$ cat src/rtl/spike_fetch_sequencer_if.sv
`default_nettype none
// ============================================================================
// Module      : spike_fetch_sequencer_if
// Description : Bundle of spike inputs, read-address outputs and returned-
//               data framing flags for the spike fetch sequencer.
// Revision    : 1.0 - initial release
// ============================================================================
interface spike_fetch_sequencer_if #(
  parameter int N_SRC  = 30,
  parameter int ADDR_W = 10
);
  localparam int ID_W = (N_SRC > 1) ? $clog2(N_SRC) : 1;

  logic              boot_mode;
  logic [N_SRC-1:0]  spike_in;
  logic [ADDR_W-1:0] addr;
  logic              addr_valid;
  logic [ID_W-1:0]   src_id;
  logic              is_bias;
  logic              data_start;
  logic              data_last;
  logic              data_done;
  logic              busy;
  logic              merge_err;

  // Sequencer side: consumes spikes, drives the memory read port
  modport master (
    input  boot_mode, spike_in,
    output addr, addr_valid, src_id, is_bias,
           data_start, data_last, data_done, busy, merge_err
  );

  // Environment side: produces spikes, observes the read port
  modport slave (
    output boot_mode, spike_in,
    input  addr, addr_valid, src_id, is_bias,
           data_start, data_last, data_done, busy, merge_err
  );
endinterface
`default_nettype wire

$ cat src/rtl/spike_fetch_sequencer.sv
`default_nettype none
// ============================================================================
// Module      : spike_fetch_sequencer
// Description : Latches spike events into a sticky pending mask, arbitrates
//               among them (fixed priority or round-robin) and emits one
//               burst of consecutive read addresses per grant. A bias burst
//               is issued first on boot. Framing flags are delayed by the
//               memory read latency to line up with returned data.
// Revision    : 1.0 - initial release
// ============================================================================
module spike_fetch_sequencer #(
  parameter int N_SRC      = 30,
  parameter int WORDS      = 2,
  parameter int STRIDE     = 2,
  parameter int ADDR_W     = 10,
  parameter int BIAS_BASE  = 60,
  parameter int BIAS_WORDS = 2,
  parameter int RD_LAT     = 1,
  parameter int ARB_RR     = 0
) (
  input  wire logic               clk,
  input  wire logic               rst,
  spike_fetch_sequencer_if.master bus
);
  localparam int ID_W    = (N_SRC > 1) ? $clog2(N_SRC) : 1;
  localparam int EXT_W   = ADDR_W + 8;
  localparam int MAX_LEN = (WORDS > BIAS_WORDS) ? WORDS : BIAS_WORDS;
  localparam int CNT_W   = $clog2(MAX_LEN + 1);

  typedef enum logic [0:0] {
    S_IDLE  = 1'b0,
    S_BURST = 1'b1
  } state_t;

  state_t            state_q, state_d;
  logic [N_SRC-1:0]  pend_q, pend_d;
  logic [ID_W-1:0]   ptr_q, ptr_d;
  logic              boot_req_q, boot_req_d;
  logic              boot_mode_prev_q;
  logic [ADDR_W-1:0] base_q, base_d;
  logic [ADDR_W-1:0] addr_q, addr_d;
  logic [CNT_W-1:0]  cnt_q, cnt_d;
  logic [CNT_W-1:0]  last_idx_q, last_idx_d;
  logic              addr_valid_q, addr_valid_d;
  logic [ID_W-1:0]   src_id_q, src_id_d;
  logic              is_bias_q, is_bias_d;
  logic [RD_LAT:0]   start_pipe_q, start_pipe_d;
  logic [RD_LAT:0]   last_pipe_q, last_pipe_d;
  logic              data_done_q, data_done_d;
  logic              merge_err_q, merge_err_d;

  logic              w_gnt_found;
  logic [ID_W-1:0]   w_gnt_idx;
  logic [ID_W-1:0]   w_cand;
  logic              w_take_bias;
  logic              w_take_src;
  logic [N_SRC-1:0]  w_gnt_mask;
  logic              w_first;
  logic              w_last;

  // Arbiter: scan from ptr (round-robin) or from 0 (fixed priority), first set bit wins
  always_comb begin
    w_gnt_found = 1'b0;
    w_gnt_idx   = '0;
    w_cand      = '0;
    for (int i = 0; i < N_SRC; i++) begin
      if (ARB_RR != 0) w_cand = ID_W'((int'(ptr_q) + i) % N_SRC);
      else             w_cand = ID_W'(i);
      if (!w_gnt_found && pend_q[w_cand]) begin
        w_gnt_found = 1'b1;
        w_gnt_idx   = w_cand;
      end
    end
  end

  // Bias request beats any spike; a grant only happens from IDLE
  assign w_take_bias = (state_q == S_IDLE) && boot_req_q;
  assign w_take_src  = (state_q == S_IDLE) && !boot_req_q && w_gnt_found;
  assign w_gnt_mask  = w_take_src ? (N_SRC'(1) << w_gnt_idx) : '0;

  // Next-state logic for the burst FSM, pending mask and framing pipes
  always_comb begin
    state_d      = state_q;
    pend_d       = (pend_q & ~w_gnt_mask) | bus.spike_in;
    ptr_d        = ptr_q;
    boot_req_d   = (boot_req_q & ~w_take_bias) | (bus.boot_mode & ~boot_mode_prev_q);
    base_d       = base_q;
    addr_d       = addr_q;
    cnt_d        = cnt_q;
    last_idx_d   = last_idx_q;
    addr_valid_d = addr_valid_q;
    src_id_d     = src_id_q;
    is_bias_d    = is_bias_q;
    w_first      = 1'b0;
    w_last       = 1'b0;

    case (state_q)
      S_IDLE: begin
        if (w_take_bias || w_take_src) begin
          // Granting registers word 0 immediately so bursts chain without a bubble
          base_d       = w_take_bias ? ADDR_W'(BIAS_BASE)
                                     : ADDR_W'(EXT_W'(w_gnt_idx) * EXT_W'(STRIDE));
          addr_d       = base_d;
          addr_valid_d = 1'b1;
          src_id_d     = w_take_bias ? '0 : w_gnt_idx;
          is_bias_d    = w_take_bias;
          last_idx_d   = w_take_bias ? CNT_W'(BIAS_WORDS - 1) : CNT_W'(WORDS - 1);
          cnt_d        = CNT_W'(1);
          w_first      = 1'b1;
          if (last_idx_d == '0) begin
            w_last  = 1'b1;
            state_d = S_IDLE;
          end else begin
            state_d = S_BURST;
          end
          if (w_take_src) begin
            ptr_d = (w_gnt_idx == ID_W'(N_SRC - 1)) ? '0 : w_gnt_idx + 1'b1;
          end
        end else begin
          addr_valid_d = 1'b0;
        end
      end
      S_BURST: begin
        addr_d       = ADDR_W'(EXT_W'(base_q) + EXT_W'(cnt_q));
        addr_valid_d = 1'b1;
        if (cnt_q == last_idx_q) begin
          w_last  = 1'b1;
          state_d = S_IDLE;
        end else begin
          cnt_d = cnt_q + 1'b1;
        end
      end
      default: state_d = S_IDLE;
    endcase

    start_pipe_d = {start_pipe_q[RD_LAT-1:0], w_first};
    last_pipe_d  = {last_pipe_q[RD_LAT-1:0], w_last};
    data_done_d  = last_pipe_q[RD_LAT];
    merge_err_d  = |(bus.spike_in & pend_q & ~w_gnt_mask);
  end

  // State registers; reset aborts any burst and drops in-flight framing flags
  always_ff @(posedge clk) begin
    if (rst) begin
      state_q          <= S_IDLE;
      pend_q           <= '0;
      ptr_q            <= '0;
      boot_req_q       <= 1'b0;
      boot_mode_prev_q <= 1'b0;
      base_q           <= '0;
      addr_q           <= '0;
      cnt_q            <= '0;
      last_idx_q       <= '0;
      addr_valid_q     <= 1'b0;
      src_id_q         <= '0;
      is_bias_q        <= 1'b0;
      start_pipe_q     <= '0;
      last_pipe_q      <= '0;
      data_done_q      <= 1'b0;
      merge_err_q      <= 1'b0;
    end else begin
      state_q          <= state_d;
      pend_q           <= pend_d;
      ptr_q            <= ptr_d;
      boot_req_q       <= boot_req_d;
      boot_mode_prev_q <= bus.boot_mode;
      base_q           <= base_d;
      addr_q           <= addr_d;
      cnt_q            <= cnt_d;
      last_idx_q       <= last_idx_d;
      addr_valid_q     <= addr_valid_d;
      src_id_q         <= src_id_d;
      is_bias_q        <= is_bias_d;
      start_pipe_q     <= start_pipe_d;
      last_pipe_q      <= last_pipe_d;
      data_done_q      <= data_done_d;
      merge_err_q      <= merge_err_d;
    end
  end

  assign bus.addr       = addr_q;
  assign bus.addr_valid = addr_valid_q;
  assign bus.src_id     = src_id_q;
  assign bus.is_bias    = is_bias_q;
  assign bus.data_start = start_pipe_q[RD_LAT];
  assign bus.data_last  = last_pipe_q[RD_LAT];
  assign bus.data_done  = data_done_q;
  assign bus.merge_err  = merge_err_q;
  assign bus.busy       = (state_q == S_BURST) | addr_valid_q | (|pend_q) | boot_req_q;

endmodule
`default_nettype wire

$ cat src/flat_wrapper.sv
// flat-port wrapper written by rule: the top's interface ports become plain ports
module spike_fetch_sequencer_flat 
#(
  parameter int N_SRC      = 30,
  parameter int WORDS      = 2,
  parameter int STRIDE     = 2,
  parameter int ADDR_W     = 10,
  parameter int BIAS_BASE  = 60,
  parameter int BIAS_WORDS = 2,
  parameter int RD_LAT     = 1,
  parameter int ARB_RR     = 0
)
  (clk, rst, bus_boot_mode, bus_spike_in, bus_addr, bus_addr_valid, bus_src_id, bus_is_bias, bus_data_start, bus_data_last, bus_data_done, bus_busy, bus_merge_err);
  spike_fetch_sequencer_if #(.N_SRC(N_SRC), .ADDR_W(ADDR_W)) bus_i ();
  input  wire logic clk;
  input  wire logic rst;
  input wire logic [$bits(bus_i.boot_mode)-1:0] bus_boot_mode;
  input wire logic [$bits(bus_i.spike_in)-1:0] bus_spike_in;
  output wire logic [$bits(bus_i.addr)-1:0] bus_addr;
  output wire logic [$bits(bus_i.addr_valid)-1:0] bus_addr_valid;
  output wire logic [$bits(bus_i.src_id)-1:0] bus_src_id;
  output wire logic [$bits(bus_i.is_bias)-1:0] bus_is_bias;
  output wire logic [$bits(bus_i.data_start)-1:0] bus_data_start;
  output wire logic [$bits(bus_i.data_last)-1:0] bus_data_last;
  output wire logic [$bits(bus_i.data_done)-1:0] bus_data_done;
  output wire logic [$bits(bus_i.busy)-1:0] bus_busy;
  output wire logic [$bits(bus_i.merge_err)-1:0] bus_merge_err;
  assign bus_i.boot_mode = bus_boot_mode;
  assign bus_i.spike_in = bus_spike_in;
  assign bus_addr = bus_i.addr;
  assign bus_addr_valid = bus_i.addr_valid;
  assign bus_src_id = bus_i.src_id;
  assign bus_is_bias = bus_i.is_bias;
  assign bus_data_start = bus_i.data_start;
  assign bus_data_last = bus_i.data_last;
  assign bus_data_done = bus_i.data_done;
  assign bus_busy = bus_i.busy;
  assign bus_merge_err = bus_i.merge_err;
  spike_fetch_sequencer #(.N_SRC(N_SRC), .WORDS(WORDS), .STRIDE(STRIDE), .ADDR_W(ADDR_W), .BIAS_BASE(BIAS_BASE), .BIAS_WORDS(BIAS_WORDS), .RD_LAT(RD_LAT), .ARB_RR(ARB_RR)) u_core (.clk(clk), .rst(rst), .bus(bus_i));
endmodule
$ cat config.mk
export PLATFORM = asap7
export DESIGN_NAME = spike_fetch_sequencer_flat
export DESIGN_NICKNAME = d
export VERILOG_FILES = /design/src/rtl/spike_fetch_sequencer_if.sv /design/src/rtl/spike_fetch_sequencer.sv /design/src/flat_wrapper.sv
export SDC_FILE = /design/constraint.sdc
export NUM_CORES = 1
export LEC_CHECK = 0
export ABC_AREA = 1
export BUFFER_PORTS_ARGS = -buffer_cell BUFx3_ASAP7_75t_R
export CAP_MARGIN = 5
export CORE_MARGIN = 2.5
export CORE_UTILIZATION = 30
export CORNER = BC
export CTS_CLUSTER_DIAMETER = 8
export DETAILED_ROUTE_END_ITERATION = 6
export PLACE_DENSITY = 0.52
export SLEW_MARGIN = 15
export SYNTH_ARGS = -nofsm -noshare
export SYNTH_HDL_FRONTEND = slang
export SYNTH_SLANG_ARGS = --single-unit
$ cat constraint.sdc
# times in ps, capacitances in fF
create_clock -name clk -period 411 [get_ports clk]
set_clock_uncertainty 10 [all_clocks]
set_input_delay 0 -clock clk [delete_from_list [all_inputs] [get_ports clk]]
set_output_delay 0 -clock clk [all_outputs]
set_load 10 [all_outputs]
-- Word level (Yosys, flattened, before mapping)
Cells that the tools add are included.
Widths: inputs -> output; s select.
- add/sub/neg operators: 2
- eq/ne operators: 3
- shift-type cells: 1
- multiplexer cells: 73
- bitwise logic cells: 14
- reductions and logical operators: 68
- operator list (kind ; count):
    $mux 5 ; 29
    $and 30x30->30 ; 3
    $reduce_or 30->1 ; 2
    $mux 1 ; 34
    $logic_and 1x1->1 ; 32
    $logic_not 1->1 ; 30
    $mux 30 ; 1
    $not 30->30 ; 1
    $or 30x30->30 ; 1
    $shl 1x5->30 const A ; 1
    $pmux 10 s2 ; 1
    $add 10x2->10 ; 1
    $mux 10 ; 1
    $mux 6 ; 1
    $pmux 1 s2 ; 3
    $mux 2 ; 2
    $ne 2x2->1 const B ; 2
    $or 1x1->1 ; 4
    $pmux 2 s2 ; 1
    $reduce_and 2->1 ; 2
    $not 1->1 ; 3
    $add 2x1->2 const B ; 1
    $and 1x1->1 ; 2
    $eq 2x1->1 ; 1
    other kinds (2) ; 2
- bits in registers: 69
- input bits: 33
- word-level logic and storage cells: 177

-- Longest topological paths before layout
Gate-level depths: netlist of the first run.
- depth after elaboration: 93
- depth in mapped cells: 18
- mapped depth without buffers: 16

-- Worst setup path after synthesis of the first run
Ideal clock, no wire load.
- kind: register to register
- start point: register u_core.pend_q[2]
- end point: register u_core.addr_q[2] (netlist: u_core.bus.addr[2])
- library setup time: 15.2 ps
- arrival: 314.6 ps
- required time: 385.8 ps
- slack: 71.2 ps
- cell stages (with the launch flop): 15
- clock period less this slack: 339.8 ps
- path through: DFFHQNx1 NAND2x2 NOR2x2 NAND2x2 NOR2x2 NAND3x2 NOR2x2 NAND3x2 INVx3 AOI21x1 BUFx6f OAI21x1 AND2x4 OA211x2 NOR2x2
- cells in the longest elaborated chain, start to end: 86
- RTL lines (what ; line ; source):
    start: declaration ; spike_fetch_sequencer.sv:36 ; logic [N_SRC-1:0] pend_q, pend_d;
    start signal: assignment ; spike_fetch_sequencer.sv:163 ; pend_q <= pend_d;
    $logic_and 1x1->1 * ; spike_fetch_sequencer.sv:69 ; if (!w_gnt_found && pend_q[w_cand]) begin
    $mux 1 ; spike_fetch_sequencer.sv:69 ;
    $logic_not 1->1 ; spike_fetch_sequencer.sv:69 ;
    $logic_and 1x1->1 ; spike_fetch_sequencer.sv:69 ;
    $mux 1 ; spike_fetch_sequencer.sv:69 ;
    $logic_not 1->1 ; spike_fetch_sequencer.sv:69 ;
    $logic_and 1x1->1 ; spike_fetch_sequencer.sv:69 ;
    $mux 1 ; spike_fetch_sequencer.sv:69 ;
    [... 70 more ...] ; n/a ;
    $logic_and 1x1->1 ; spike_fetch_sequencer.sv:69 ;
    $mux 1 ; spike_fetch_sequencer.sv:69 ;
    $logic_not 1->1 ; spike_fetch_sequencer.sv:69 ;
    $logic_and 1x1->1 ; spike_fetch_sequencer.sv:69 ;
    $mux 5 or $mux 1 (tied branches) ; spike_fetch_sequencer.sv:69 ;
    $mux 6 or $logic_and 1x1->1 (tied branches) ; spike_fetch_sequencer.sv:101, spike_fetch_sequencer.sv:78 ;
    $mux 10 or $logic_or 1x1->1 (tied branches) ; spike_fetch_sequencer.sv:99 ; if (w_take_bias || w_take_src) begin
    $pmux 10 s2 or $ne 2x2->1 (tied branches) ; n/a ;
    end signal: assignment ; spike_fetch_sequencer.sv:168 ; addr_q <= addr_d;
    end: declaration ; spike_fetch_sequencer.sv:41 ; logic [ADDR_W-1:0] addr_q, addr_d;
Every way passes the cells marked *; elsewhere a longest branch is shown, timed or not. The select of a mux whose other input is x is not followed.
A chain may end at the register's enable or synchronous reset.

-- Final worst setup path of the first run
- start point: register u_core.pend_q[2]
- end point: register u_core.merge_err_q (netlist: u_core.bus.merge_err)
- cells in the longest elaborated chain, start to end: 88
- RTL lines (what ; line ; source):
    $logic_and 1x1->1 ; spike_fetch_sequencer.sv:69 ;
    $mux 1 ; spike_fetch_sequencer.sv:69 ;
    $logic_not 1->1 ; spike_fetch_sequencer.sv:69 ;
    $logic_and 1x1->1 ; spike_fetch_sequencer.sv:69 ;
    $mux 1 ; spike_fetch_sequencer.sv:69 ;
    $logic_not 1->1 ; spike_fetch_sequencer.sv:69 ;
    $logic_and 1x1->1 ; spike_fetch_sequencer.sv:69 ;
    $mux 1 ; spike_fetch_sequencer.sv:69 ;
    [... 72 more ...] ; n/a ;
    $logic_not 1->1 ; spike_fetch_sequencer.sv:69 ;
    $logic_and 1x1->1 ; spike_fetch_sequencer.sv:69 ;
    $mux 5 or $mux 1 (tied branches) ; spike_fetch_sequencer.sv:69 ;
    $shl 1x5->30 or $logic_and 1x1->1 (tied branches) ; spike_fetch_sequencer.sv:79, spike_fetch_sequencer.sv:78 ;
    $mux 30 ; spike_fetch_sequencer.sv:79 ; assign w_gnt_mask = w_take_src ? (N_SRC'(1) << w_gnt_idx) : '0;
    $not 30->30 ; spike_fetch_sequencer.sv:139 ; merge_err_d = |(bus.spike_in & pend_q & ~w_gnt_mask);
    $and 30x30->30 * ; spike_fetch_sequencer.sv:139 ;
    $reduce_or 30->1 * ; spike_fetch_sequencer.sv:139 ;
    end signal: assignment ; spike_fetch_sequencer.sv:177 ; merge_err_q <= merge_err_d;
    end: declaration ; spike_fetch_sequencer.sv:50 ; logic merge_err_q, merge_err_d;
Every way passes the cells marked *; elsewhere a longest branch is shown, timed or not.

==> summary.log, run 1 <==
qor: die.initial_core_util 0.311
qor: yosys.synth_cells 443
qor: final_layout.fin_nets 656
qor: critical_path.timing.setup.critical_path_class reg2reg
qor: critical_path.setup.worst_path.end_class register
qor: yosys.yosysTopAreaCellShare 0.327
qor: sta.period_minus_slack 377 ps
qor: route.final_antenna_violating_net_count 0
qor: clock_tree.post_cts_resize_count 0
qor: sta.postLayoutSetupSlackWorst 34.4 ps
qor: critical_path.timing.critical_path.from_type register
qor: yosys.synth-seq-area-share 0.327
qor: clock_tree.clk_path_buf_depth 2
qor: place.placed_area 59.8 µm²
qor: final_layout.count_of_non_filler_cells_in_the_finished_layout 724
qor: die.standard_cell_rows 48
qor: power.leakage_power_summed_over_all_cells 42.9 nW
qor: route.detail_route.iter0.violations 51
qor: sta.final_hold_viol_count 0
qor: clock_tree.numCtsBuffers 9
qor: run.maxCapViolations 0
qor: power.power.internal 0.479 mW
qor: yosys.yosys.area.top_type DFFHQNx1
qor: route.via_count 4,080
qor: power.sequentialPowerShare 0.370
qor: yosys.ys.flop_type DFFHQNx1
qor: sta.unrepaired_setup_endpoints_after_global_routing no
qor: route.wire_per_inst 1.68 µm
qor: global_routing.global_route.overflow_total 0
qor: final_layout.layout-area-overhead-vs-synth 33.6%
qor: route.drt-total-wl 1220 µm
qor: final_layout.most-common-layout-cells BUFx2 (127), NAND2x1 (78), INVx1 (64)
qor: yosys.synth_area_per_cell 0.121 µm²
qor: clock_tree.tritoncts done
qor: clock_tree.ctsRootBufferMaster BUFx4
qor: place.post-place-ws 31.4 ps
qor: die.number_of_placed_i_o_pins 55
qor: place.gp_congestion 0.515
qor: global_routing.first_pass_grt_wire_length 1950 µm
qor: sta.tightestPinTransition 93.6 ps
qor: power.p_comb_frac 0.281
qor: yosys.syn-cell-area 53.5 µm²
qor: power.p_sw 0.217 mW
qor: die.fp.dieW 18.4 µm
qor: place.placedCellCount 581
qor: clock_tree.cts.reportedPaths.clkPinSlew 17 ps
qor: die.core_region 172 µm²
qor: critical_path.cp_data_arrival_time 410 ps
qor: outcome.run_status finished, final reports clean
qor: power.finalPower 0.696 mW
qor: sta.relSlewSlack 0.708
qor: yosys.yosys_register_bits 60
qor: yosys.yosysWarnings 1
qor: sta.finalSetupViolations 0
qor: clock_tree.cts_sinks 60
qor: power.powerDensity 9730 mW/mm²
qor: final_layout.antennaDiodeCount 0
qor: sta.drv_slew 0
qor: yosys.synth.distinct_cells 31
qor: global_routing.grt_start_max_net_pins 42
qor: final_layout.final_cell_area 71.5 µm²
qor: sta.fin_hold_ws 0.496 ps
qor: final_layout.final.fill_count 898
qor: global_routing.gr-usage-all-layers 0.0450
qor: place.place.port_buffers 51
qor: final_layout.drive_above_1_share 0.447
qor: place.place.detailed.hpwl 944 µm
qor: sta.max_freq 2.66 GHz
qor: power.vdd.ir_drop.worst 2.48 mV
qor: clock_tree.worst_skew_pair.late_latency 47 ps
qor: min_path.min_path_type in2reg
qor: critical_path.crit_path_max_fanout 12
qor: sta.fin_tns_setup 0 ps
qor: sta.finalCritPeriodShare 0.916
qor: yosys.top_area_cells_in_the_synthesized_netlist DFFHQNx1 (33%), NAND2x1 (13%), AOI21x1 (8.9%), OA21x2 (6.7%), NOR2x1 (6.4%)
qor: die.die_area 337 µm²
qor: route.drc 0
qor: power.power_frac_clock 0.350
qor: final_layout.layout_commonest_cell BUFx2
qor: critical_path.worstPathRequired 444 ps
qor: global_routing.number_of_global_route_vias_before_repair 4,056
qor: yosys.asyncSetResetFlopFracSynth 0
qor: route.first_pass_iters 3
qor: clock_tree.htree_levels 3
qor: route.vias_per_cell 5.64
qor: power.netSwitchingFraction 0.312
qor: die.die-height 18.4 µm
qor: final_layout.final_util 0.415
## power groups by stage
| stage | sequential (mW) | clock (mW) | combinational, mW |
|---|---|---|---|
| 2_1_floorplan | 0.261 | 0 | 0.142 |
| 3_3_place_gp | 0.265 | 0 | 0.167 |
| 3_5_place_dp | 0.265 | 0 | 0.168 |
| 4_1_cts | 0.258 | 0.246 | 0.195 |
| 5_1_grt | 0.259 | 0.253 | 0.205 |
| 6_report | 0.257 | 0.243 | 0.195 |
## flip-flops by register name, indices dropped and copies added (netlist names)
register and cells:
u_core.boot_mode_prev_q 1, u_core.last_idx_q 1, u_core.bus.src_id 5, u_core.bus.addr 7, u_core.cnt_q 2, u_core.start_pipe_q 2
u_core.bus.addr_valid 1, u_core.bus.merge_err 1, u_core.bus.data_done 1, u_core.state_q 1, u_core.base_q 4, u_core.pend_q 30
u_core.last_pipe_q 2, u_core.bus.is_bias 1, u_core.boot_req_q 1
## worst paths after layout
kind | start | to | slack (ps) | cells after the start
setup / recovery | u_core.pend_q[2] | u_core.bus.merge_err | 34 | 17
hold / removal | rst | u_core.bus.merge_err | 0.5 | 4
setup reg to reg | u_core.pend_q[2] | u_core.bus.merge_err | 34 | 17
hold reg to reg | u_core.start_pipe_q[0] | u_core.start_pipe_q[1] | 24 | 1
## synthesized netlist by cell type (2+ instances only)
cell type	instances
NAND2x1	78
AOI21x1	41
AO32x1	2
DFFHQNx1	60
BUFx2	11
AND2x2	23
NOR3x1	6
NOR2x1	39
AO21x1	12
AOI221x1	3
OA211x2	7
AND3x1	12
INVx1	64
NOR2x2	6
NAND3x2	2
OAI21x1	12
BUFx4f	2
NAND3x1	11
NAND2x2	3
OA21x2	35
BUFx6f	4
## layout make-up
| type | count | area (µm²) | share of cell area |
|---|---|---|---|
| multi-input combinational | 300 | 31.5 | 0.440 |
| tie | 3 | 0.131 | 0.00184 |
| tap | 96 | 2.80 | 0.0392 |
| clock inverter | 3 | 0.219 | 0.00306 |
| sequential | 60 | 17.5 | 0.245 |
| clock buffer | 13 | 2.26 | 0.0316 |
| inverter | 65 | 2.87 | 0.0402 |
| timing repair buffer | 184 | 14.2 | 0.199 |
## layer usage
| layer | global-route usage | vias up | wire length, µm |
|---|---|---|---|
| M1 | - | 1773 | - |
| M4 | 0.0212 | 36 | 83 |
| M3 | 0.0923 | 131 | 599 |
| M2 | 0.0929 | 2140 | 493 |
| M6 | 0 | 0 | 0 |
| M7 | 0 | - | 0 |
| M5 | 0.0117 | 0 | 40 |
## critical path: stages, from the launching register on
cell and delay (ps):
DFFHQNx1 52, NAND2x2 22, NOR2x2 20, NAND2x2 17, NOR2x2 21, NAND3x2 20
NOR2x2 22, NAND3x2 26, INVx3 7, AOI21x1 33, BUFx3 35, AOI21x1 15
NAND2x1 13, NAND2x1 9, NOR2x1 10, NAND2x1 10, NOR2x1 10, AOI21x1 8
## kinds of logic (layout without fill, tap and decap cells)
logic type	count (synthesis)	after routing	synth area share
compound gates	115	115	0.241
xor+xnor	2	2	0.00599
buf+inv	82	265	0.0839
flops	60	60	0.327
other cells	1	3	0.000817
simple gates	183	183	0.341
## timing repair
item	4_1_cts	5_1_grt
hold endpoints to repair	51	7
setup buffers	0	0
hold buffers	120	7
No activity file was read; power rests on OpenSTA's default activity.
==> inputs of run 2 (changes only) <==
--- a/config.mk
+++ b/config.mk
@@ -13,6 +13,7 @@
 export CORNER = BC
 export CTS_CLUSTER_DIAMETER = 8
 export DETAILED_ROUTE_END_ITERATION = 6
+export MAX_ROUTING_LAYER = M5
 export PLACE_DENSITY = 0.52
 export SLEW_MARGIN = 15
 export SYNTH_ARGS = -nofsm -noshare
==> run 2 against run 1 <==
Net effect:
- sequential power about the same
- global-route usage up 1.4 points
- final cell count rose by 0.14%
- critical path depth is the same
- worst setup slack worse by 1.2 ps
- power is 0.68% lower
- sequential share of layout area hardly changed
- final area is essentially flat
- fmax shrank 0.32%
- die area unchanged
- utilization about the same
- clock-buffer cell count fell by 1
- critical path type unchanged
==> summary.log, run 2 (synthesis results as in run 1) <==
qor: outcome.run_status finished, final reports clean [unchanged]
qor: critical_path.timing.critical_path.cells NAND2x2 > NOR2x2 > NAND2x2 > NOR2x2 > NAND3x2 > NOR2x2 > NAND3x2 > INVx3 > AOI21x1 > BUFx3 > AOI21x1 > NAND2x1 > NAND2x1 > NOR2x1 > NAND2x1 > NOR2x1 > AOI21x1 [unchanged]
qor: global_routing.gr-max-usage-layer M2 [unchanged]
qor: route.drt-total-wl 1220 µm [about the same]
qor: critical_path.worstPathRequired 444 ps [about the same]
qor: place.placed_area 59.8 µm² [unchanged]
qor: sta.finalCritPeriodShare 0.919 [was 0.916]
qor: global_routing.grt.m2_usage 0.0934 [was 0.0929]
qor: die.die_area 337 µm² [unchanged]
qor: sta.max_freq 2.65 GHz [was 2.66 GHz]
qor: critical_path.timing.setup.critical_path_class reg2reg [unchanged]
qor: global_routing.global_route.overflow_total 0 [unchanged]
qor: place.post-place-ws 29.7 ps [was 31.4 ps]
qor: final_layout.largest_register_ffs 30 [unchanged]
qor: sta.fin_tns_setup 0 ps [unchanged]
qor: die.die-height 18.4 µm [unchanged]
qor: critical_path.setup.worst_path.end_class register [unchanged]
qor: route.first_pass_iters 3 [unchanged]
qor: global_routing.grt_start_max_net_pins 42 [unchanged]
qor: power.finalPower 0.691 mW [was 0.696 mW]
qor: sta.tightestPinTransition 96.0 ps [was 93.6 ps]
qor: critical_path.crit_path_max_fanout 12 [unchanged]
qor: clock_tree.clk_path_buf_depth 2 [unchanged]
qor: final_layout.most-common-layout-cells BUFx2 (128), NAND2x1 (78), INVx1 (64) [was BUFx2 (127), NAND2x1 (78), INVx1 (64)]
qor: clock_tree.cts.reportedPaths.clkPinSlew 18 ps [was 17 ps]
qor: power.powerDensity 9670 mW/mm² [was 9730 mW/mm²]
qor: clock_tree.htree_levels 3 [unchanged]
qor: critical_path.timing.critical_path.from_type register [unchanged]
qor: route.final_antenna_violating_net_count 0 [unchanged]
qor: clock_tree.worst_skew_pair.late_latency 48 ps [was 47 ps]
qor: place.gp_congestion 0.547 [was 0.515]
qor: die.number_of_placed_i_o_pins 55 [unchanged]
qor: global_routing.gr-usage-all-layers 0.0588 [was 0.0450]
qor: final_layout.drive_above_1_share 0.448 [was 0.447]
qor: run.maxCapViolations 0 [unchanged]
qor: sta.period_minus_slack 378 ps [was 377 ps]
qor: route.drc 0 [unchanged]
qor: power.vdd.ir_drop.worst 3.43 mV [was 2.48 mV]
qor: place.place.detailed.hpwl 947 µm [was 944 µm]
qor: die.initial_core_util 0.311 [unchanged]
qor: global_routing.globalRoutem4Util 0.0220 [was 0.0212]
qor: sta.postLayoutSetupSlackWorst 33.2 ps [was 34.4 ps]
qor: global_routing.first_pass_grt_wire_length 1970 µm [was 1950 µm]
qor: sta.unrepaired_setup_endpoints_after_global_routing no [unchanged]
qor: final_layout.final_cell_area 71.5 µm² [about the same]
qor: final_layout.layout_commonest_cell BUFx2 [unchanged]
qor: route.via_count 4,055 [was 4,080]
qor: sta.finalSetupViolations 0 [unchanged]
qor: critical_path.cp_data_arrival_time 411 ps [was 410 ps]
qor: final_layout.final_util 0.415 [about the same]
qor: die.core_region 172 µm² [unchanged]
qor: final_layout.count_of_non_filler_cells_in_the_finished_layout 725 [was 724]
qor: critical_path.crit_slowest_cell DFFHQNx1 [unchanged]
qor: route.wire_per_inst 1.68 µm [about the same]
qor: critical_path.critical_path_buffers_and_inverters 2 [unchanged]
qor: min_path.min_path_type in2reg [unchanged]
qor: final_layout.fin_nets 657 [was 656]
qor: global_routing.m3_usage 0.0900 [was 0.0923]
qor: final_layout.largest_register u_core.pend_q [unchanged]
qor: clock_tree.post-cts-setup-buffer-count 0 [unchanged]
qor: die.fp.dieW 18.4 µm [unchanged]
qor: critical_path.timing.critical_path.slowest_cell_delay 53 ps [was 52 ps]
qor: final_layout.antennaDiodeCount 0 [unchanged]
qor: final_layout.layout-area-overhead-vs-synth 33.7% [was 33.6%]
qor: place.place.port_buffers 51 [unchanged]
qor: sta.drv_slew 0 [unchanged]
qor: clock_tree.cts_sinks 60 [unchanged]
qor: clock_tree.ctsRootBufferMaster BUFx4 [unchanged]
qor: clock_tree.tritoncts done [unchanged]
qor: sta.fin_hold_ws 1.93 ps [was 0.496 ps]
qor: route.detail_route.iter0.violations 28 [was 51]
qor: sta.relSlewSlack 0.700 [was 0.708]
qor: global_routing.number_of_global_route_vias_before_repair 4,122 [was 4,056]
qor: sta.final_hold_viol_count 0 [unchanged]
qor: power.leakage_power_summed_over_all_cells 42.9 nW [about the same]
qor: route.vias_per_cell 5.59 [was 5.64]
qor: die.standard_cell_rows 48 [unchanged]
qor: clock_tree.numCtsBuffers 9 [unchanged]
qor: place.placedCellCount 581 [unchanged]
qor: critical_path.cp_top_family simple AND/OR/NAND/NOR gates [unchanged]
run 2: changes by cell type in the layout (fill, tap and decap cells not counted):
cell / delta
BUFx2: +1
INVx6: +1
BUFx12: -1
INVx5: +2
INVx3: -2
run 2: per-layer routing:
| layer | vias to the layer above | wire length (µm) | share of wire |
|---|---|---|---|
| M1 | 1775 | - | - |
| M2 | 2135 | 495 | 0.41 |
| M3 | 110 | 588 | 0.48 |
| M4 | 35 | 89 | 0.073 |
| M5 | 0 | 43 | 0.035 |
| M6 | 0 | 0 | 0 |
| M7 | - | 0 | 0 |
run 2: path summary, 6_finish.rpt:
path / from / to / slack, ps / cells after the start
max reg2reg: u_core.pend_q[2] / u_core.bus.merge_err / 33 / 17
min: rst / u_core.base_q[2] / 2 / 4
min reg2reg: u_core.start_pipe_q[0] / u_core.start_pipe_q[1] / 24 / 1
max: u_core.pend_q[2] / u_core.bus.merge_err / 33 / 17
run 2: repair_timing:
item / in CTS / in global routing
hold buffers: 120 / 8
gates resized for setup: 0 / 0
hold endpoints to repair: 51 / 8
run 2: tightest hold or removal path, stage by stage:
cell,delay (ps)
BUFx2,10
BUFx3,12
BUFx2,34
AOI21x1,11
run 2: power breakdown:
part           internal (mW)  leakage, nW  switching [mW]
combinational         0.0873         31.2           0.108
sequential             0.239         9.55          0.0186
clock                  0.140         2.14          0.0983
run 2: layout make-up:
type | count | area (µm²)
tie | 3 | 0.131
clock inverter | 4 | 0.394
fill | 944 | 101
multi-input combinational | 300 | 31.5
sequential | 60 | 17.5
inverter | 65 | 2.87
timing repair buffer | 185 | 14.3
tap | 96 | 2.80
clock buffer | 12 | 2.03
==> inputs of run 3 (changes only) <==
--- a/config.mk
+++ b/config.mk
@@ -14,7 +14,8 @@
 export CTS_CLUSTER_DIAMETER = 8
 export DETAILED_ROUTE_END_ITERATION = 6
 export MAX_ROUTING_LAYER = M5
-export PLACE_DENSITY = 0.52
+export PLACE_DENSITY = 0.54
+export REMOVE_ABC_BUFFERS = 1
 export SLEW_MARGIN = 15
 export SYNTH_ARGS = -nofsm -noshare
 export SYNTH_HDL_FRONTEND = slang
==> constraint.sdc (replaced) <==
# times in ps, capacitances in fF
create_clock -name clk -period 304 [get_ports clk]
set_clock_uncertainty 10 [all_clocks]
set_input_delay 0 -clock clk [delete_from_list [all_inputs] [get_ports clk]]
set_output_delay 0 -clock clk [all_outputs]
set_load 10 [all_outputs]
==> run 3 against run 2 <==
Net effect:
- largest cell class unchanged
- final cell count increased by 4.3%
- power increased by 28%
- critical path type unchanged
- register-to-register slack got worse by 21 ps
- fmax increased by 30%
- final area increased by 3.3%
- sequential power increased by 33%
- via count increased by 3.0%
- critical path depth decreased by 3
==> summary.log, run 3 (synthesis results as in run 1) <==
qor: place.place.port_buffers 51 [unchanged]
qor: clock_tree.worst_skew_pair.late_latency 48 ps [about the same]
qor: die.fp.dieW 18.4 µm [unchanged]
qor: critical_path.worst_r2r_startpoint u_core.pend_q[16] [was u_core.pend_q[2]]
qor: route.wire_per_inst 1.60 µm [was 1.68 µm]
qor: critical_path.critPathLaunch u_core.pend_q[16] [was u_core.pend_q[2]]
qor: critical_path.timing.critical_path.cells AND2x2 > AND3x2 > NAND3x2 > NOR2x2 > BUFx3 > NAND2x1 > NOR2x1 > NOR2x1 > NAND2x1 > NOR2x1 > NAND3x1 > OA21x2 > OA21x2 > BUFx2 [was NAND2x2 > NOR2x2 > NAND2x2 > NOR2x2 > NAND3x2 > NOR2x2 > NAND3x2 > INVx3 > AOI21x1 > BUFx3 > AOI21x1 > NAND2x1 > NAND2x1 > NOR2x1 > NAND2x1 > NOR2x1 > AOI21x1]
qor: min_path.hold_end u_core.pend_q[19] [was u_core.base_q[2]]
qor: sta.tightestPinTransition 150 ps [was 96.0 ps]
qor: sta.finalCritPeriodShare 0.959 [was 0.919]
qor: sta.relSlewSlack 0.532 [was 0.700]
qor: global_routing.global_route.overflow_total 0 [unchanged]
qor: final_layout.final.fill_count 944 [unchanged]
qor: final_layout.layout_commonest_cell BUFx2 [unchanged]
qor: route.via_count 4,176 [was 4,055]
qor: die.die_area 337 µm² [unchanged]
qor: die.number_of_placed_i_o_pins 55 [unchanged]
qor: die.standard_cell_rows 48 [unchanged]
qor: route.drt-total-wl 1210 µm [was 1220 µm]
qor: power.finalPower 0.887 mW [was 0.691 mW]
qor: min_path.holdCritStartpoint bus_spike_in[19] [was rst]
qor: final_layout.fin_nets 688 [was 657]
qor: final_layout.largest_register_ffs 30 [unchanged]
qor: critical_path.timing.critical_path.from_type register [unchanged]
qor: critical_path.cp_common_cell NOR2x1
qor: final_layout.layout-area-overhead-vs-synth 38.1% [was 33.7%]
qor: route.first_pass_iters 3 [unchanged]
qor: clock_tree.cts.reportedPaths.clkPinSlew 18 ps [about the same]
qor: critical_path.crit_path_max_fanout 5 [was 12]
qor: critical_path.timing.setup.critical_path_class reg2reg [unchanged]
qor: critical_path.cp_data_arrival_time 322 ps [was 411 ps]
qor: final_layout.largest_register u_core.pend_q [unchanged]
qor: power.leakage_power_summed_over_all_cells 45.3 nW [was 42.9 nW]
qor: critical_path.worst-r2r-setup-slack 12 ps [was 33 ps]
qor: final_layout.drive_above_1_share 0.477 [was 0.448]
qor: sta.fin_tns_setup 0 ps [unchanged]
qor: critical_path.worstPathRequired 334 ps [was 444 ps]
qor: sta.drv_slew 0 [unchanged]
qor: critical_path.ff2ff_path_depth 14 [was 17]
qor: sta.max_freq 3.43 GHz [was 2.65 GHz]
qor: die.core_region 172 µm² [unchanged]
qor: final_layout.antennaDiodeCount 0 [unchanged]
qor: die.die-height 18.4 µm [unchanged]
qor: route.final_antenna_violating_net_count 0 [unchanged]
qor: min_path.timing.hold.worst_path_depth 6 [was 4]
qor: clock_tree.ctsRootBufferMaster BUFx4 [unchanged]
qor: sta.finalSetupViolations 0 [unchanged]
qor: place.place.detailed.hpwl 953 µm [was 947 µm]
qor: clock_tree.tritoncts done [unchanged]
qor: global_routing.first_pass_grt_wire_length 1980 µm [was 1970 µm]
qor: final_layout.most-common-layout-cells BUFx2 (129), BUFx3 (84), NAND2x1 (78) [was BUFx2 (128), NAND2x1 (78), INVx1 (64)]
qor: power.vdd.ir_drop.worst 3.50 mV [was 3.43 mV]
qor: route.vias_per_cell 5.52 [was 5.59]
qor: sta.period_minus_slack 292 ps [was 378 ps]
qor: global_routing.grt_start_max_net_pins 28 [was 42]
qor: global_routing.gr-usage-all-layers 0.0586 [was 0.0588]
qor: critical_path.setup.worst_path.end_class register [unchanged]
qor: outcome.run_status finished, final reports clean [unchanged]
qor: clock_tree.numCtsBuffers 9 [unchanged]
qor: route.drc 0 [unchanged]
qor: route.detail_route.iter0.violations 59 [was 28]
qor: critical_path.reg2reg_to u_core.pend_q[0] [was u_core.bus.merge_err]
qor: clock_tree.htree_levels 3 [unchanged]
qor: clock_tree.cts_sinks 60 [unchanged]
qor: min_path.min_path_type in2reg [unchanged]
qor: critical_path.timing.critical_path.slowest_cell_delay 45 ps [was 53 ps]
qor: critical_path.crit_slowest_cell DFFHQNx1 [unchanged]
qor: power.powerDensity 12,000 mW/mm² [was 9670 mW/mm²]
qor: sta.unrepaired_setup_endpoints_after_global_routing yes [was no]
qor: run.maxCapViolations 0 [unchanged]
qor: sta.final_hold_viol_count 0 [unchanged]
qor: clock_tree.clk_path_buf_depth 2 [unchanged]
qor: global_routing.number_of_global_route_vias_before_repair 4,217 [was 4,122]
qor: place.gp_congestion 0.578 [was 0.547]
qor: die.initial_core_util 0.311 [unchanged]
## run 3: area by class of cell
cell class,instances,area (µm²),area share
clock buffers,10,1.36,0.0184
clock inverters,6,0.539,0.00730
inverters,65,2.87,0.0389
multi-input cells,300,31.6,0.427
flip-flops and latches,60,17.5,0.237
well taps,96,2.80,0.0379
tie cells,3,0.131,0.00178
repair buffers,216,17.1,0.232
## run 3: metal layers
metal  GRT usage  up-vias  routed length [µm]
M7             -        -                   0
M6             -        0                   0
M5        0.0150        0                  45
M4        0.0217       37                  86
M3        0.0898      102                 591
M2        0.0923     2200                 488
M1             -     1837                   -
## run 3: repair_timing
action / 4_1_cts / 5_1_grt
endpoints found under the setup margin: 1 / 3
setup buffers: 3 / 6
gates cloned: 0 / 0
hold buffers: 125 / 4
gates resized for setup: 1 / 4
hold endpoints to repair: 51 / 4
pin swaps: 2 / 3
## run 3: metrics by stage
| step | area [µm²] | hold slack (ps) | utilization | std cells | setup slack [ps] |
|---|---|---|---|---|---|
| after global routing | 73.9 | 0.388 | 0.429 | 756 | -0.873 |
| after global placement | 61.7 | 4.06 | 0.358 | 602 | 0.284 |
| after detailed placement | 61.7 | 4.13 | 0.358 | 602 | -4.12 |
| final | 73.9 | 3.64 | 0.429 | 756 | 12.5 |
| after floorplan | 52.0 | -15.3 | - | 428 | -116 |
| after CTS | 72.9 | -8.36 | 0.424 | 746 | 2.24 |
## run 3: report_power, final
| part | total (mW) | leakage [nW] | internal [mW] | switching, mW |
|---|---|---|---|---|
| Sequential | 0.341 | 9.59 | 0.323 | 0.0187 |
| Clock | 0.259 | 1.55 | 0.128 | 0.132 |
| Combinational | 0.286 | 34.1 | 0.131 | 0.155 |
| Total | 0.887 | 45.3 | 0.581 | 0.306 |
## run 3: how the worst max path moves through the flow
stage | slack [ps] | cells after the start | end
5_1_grt | -0.9 | 12 | bus_busy
2_1_floorplan | -116 | 14 | u_core.bus.addr[2]
3_5_place_dp | -4 | 15 | u_core.bus.addr[2]
3_3_place_gp | 0.3 | 15 | u_core.bus.addr[2]
4_1_cts | 2 | 12 | bus_busy
6_report | 12 | 14 | u_core.pend_q[0]
## run 3: worst max-delay path: cells and delay by family, from the launching register on
kind | cells | cell delay [ps]
buffers and inverters | 2 | 32
and+or+nand+nor | 10 | 158
AOI/OAI and AO/OA | 2 | 35
DFF | 1 | 45
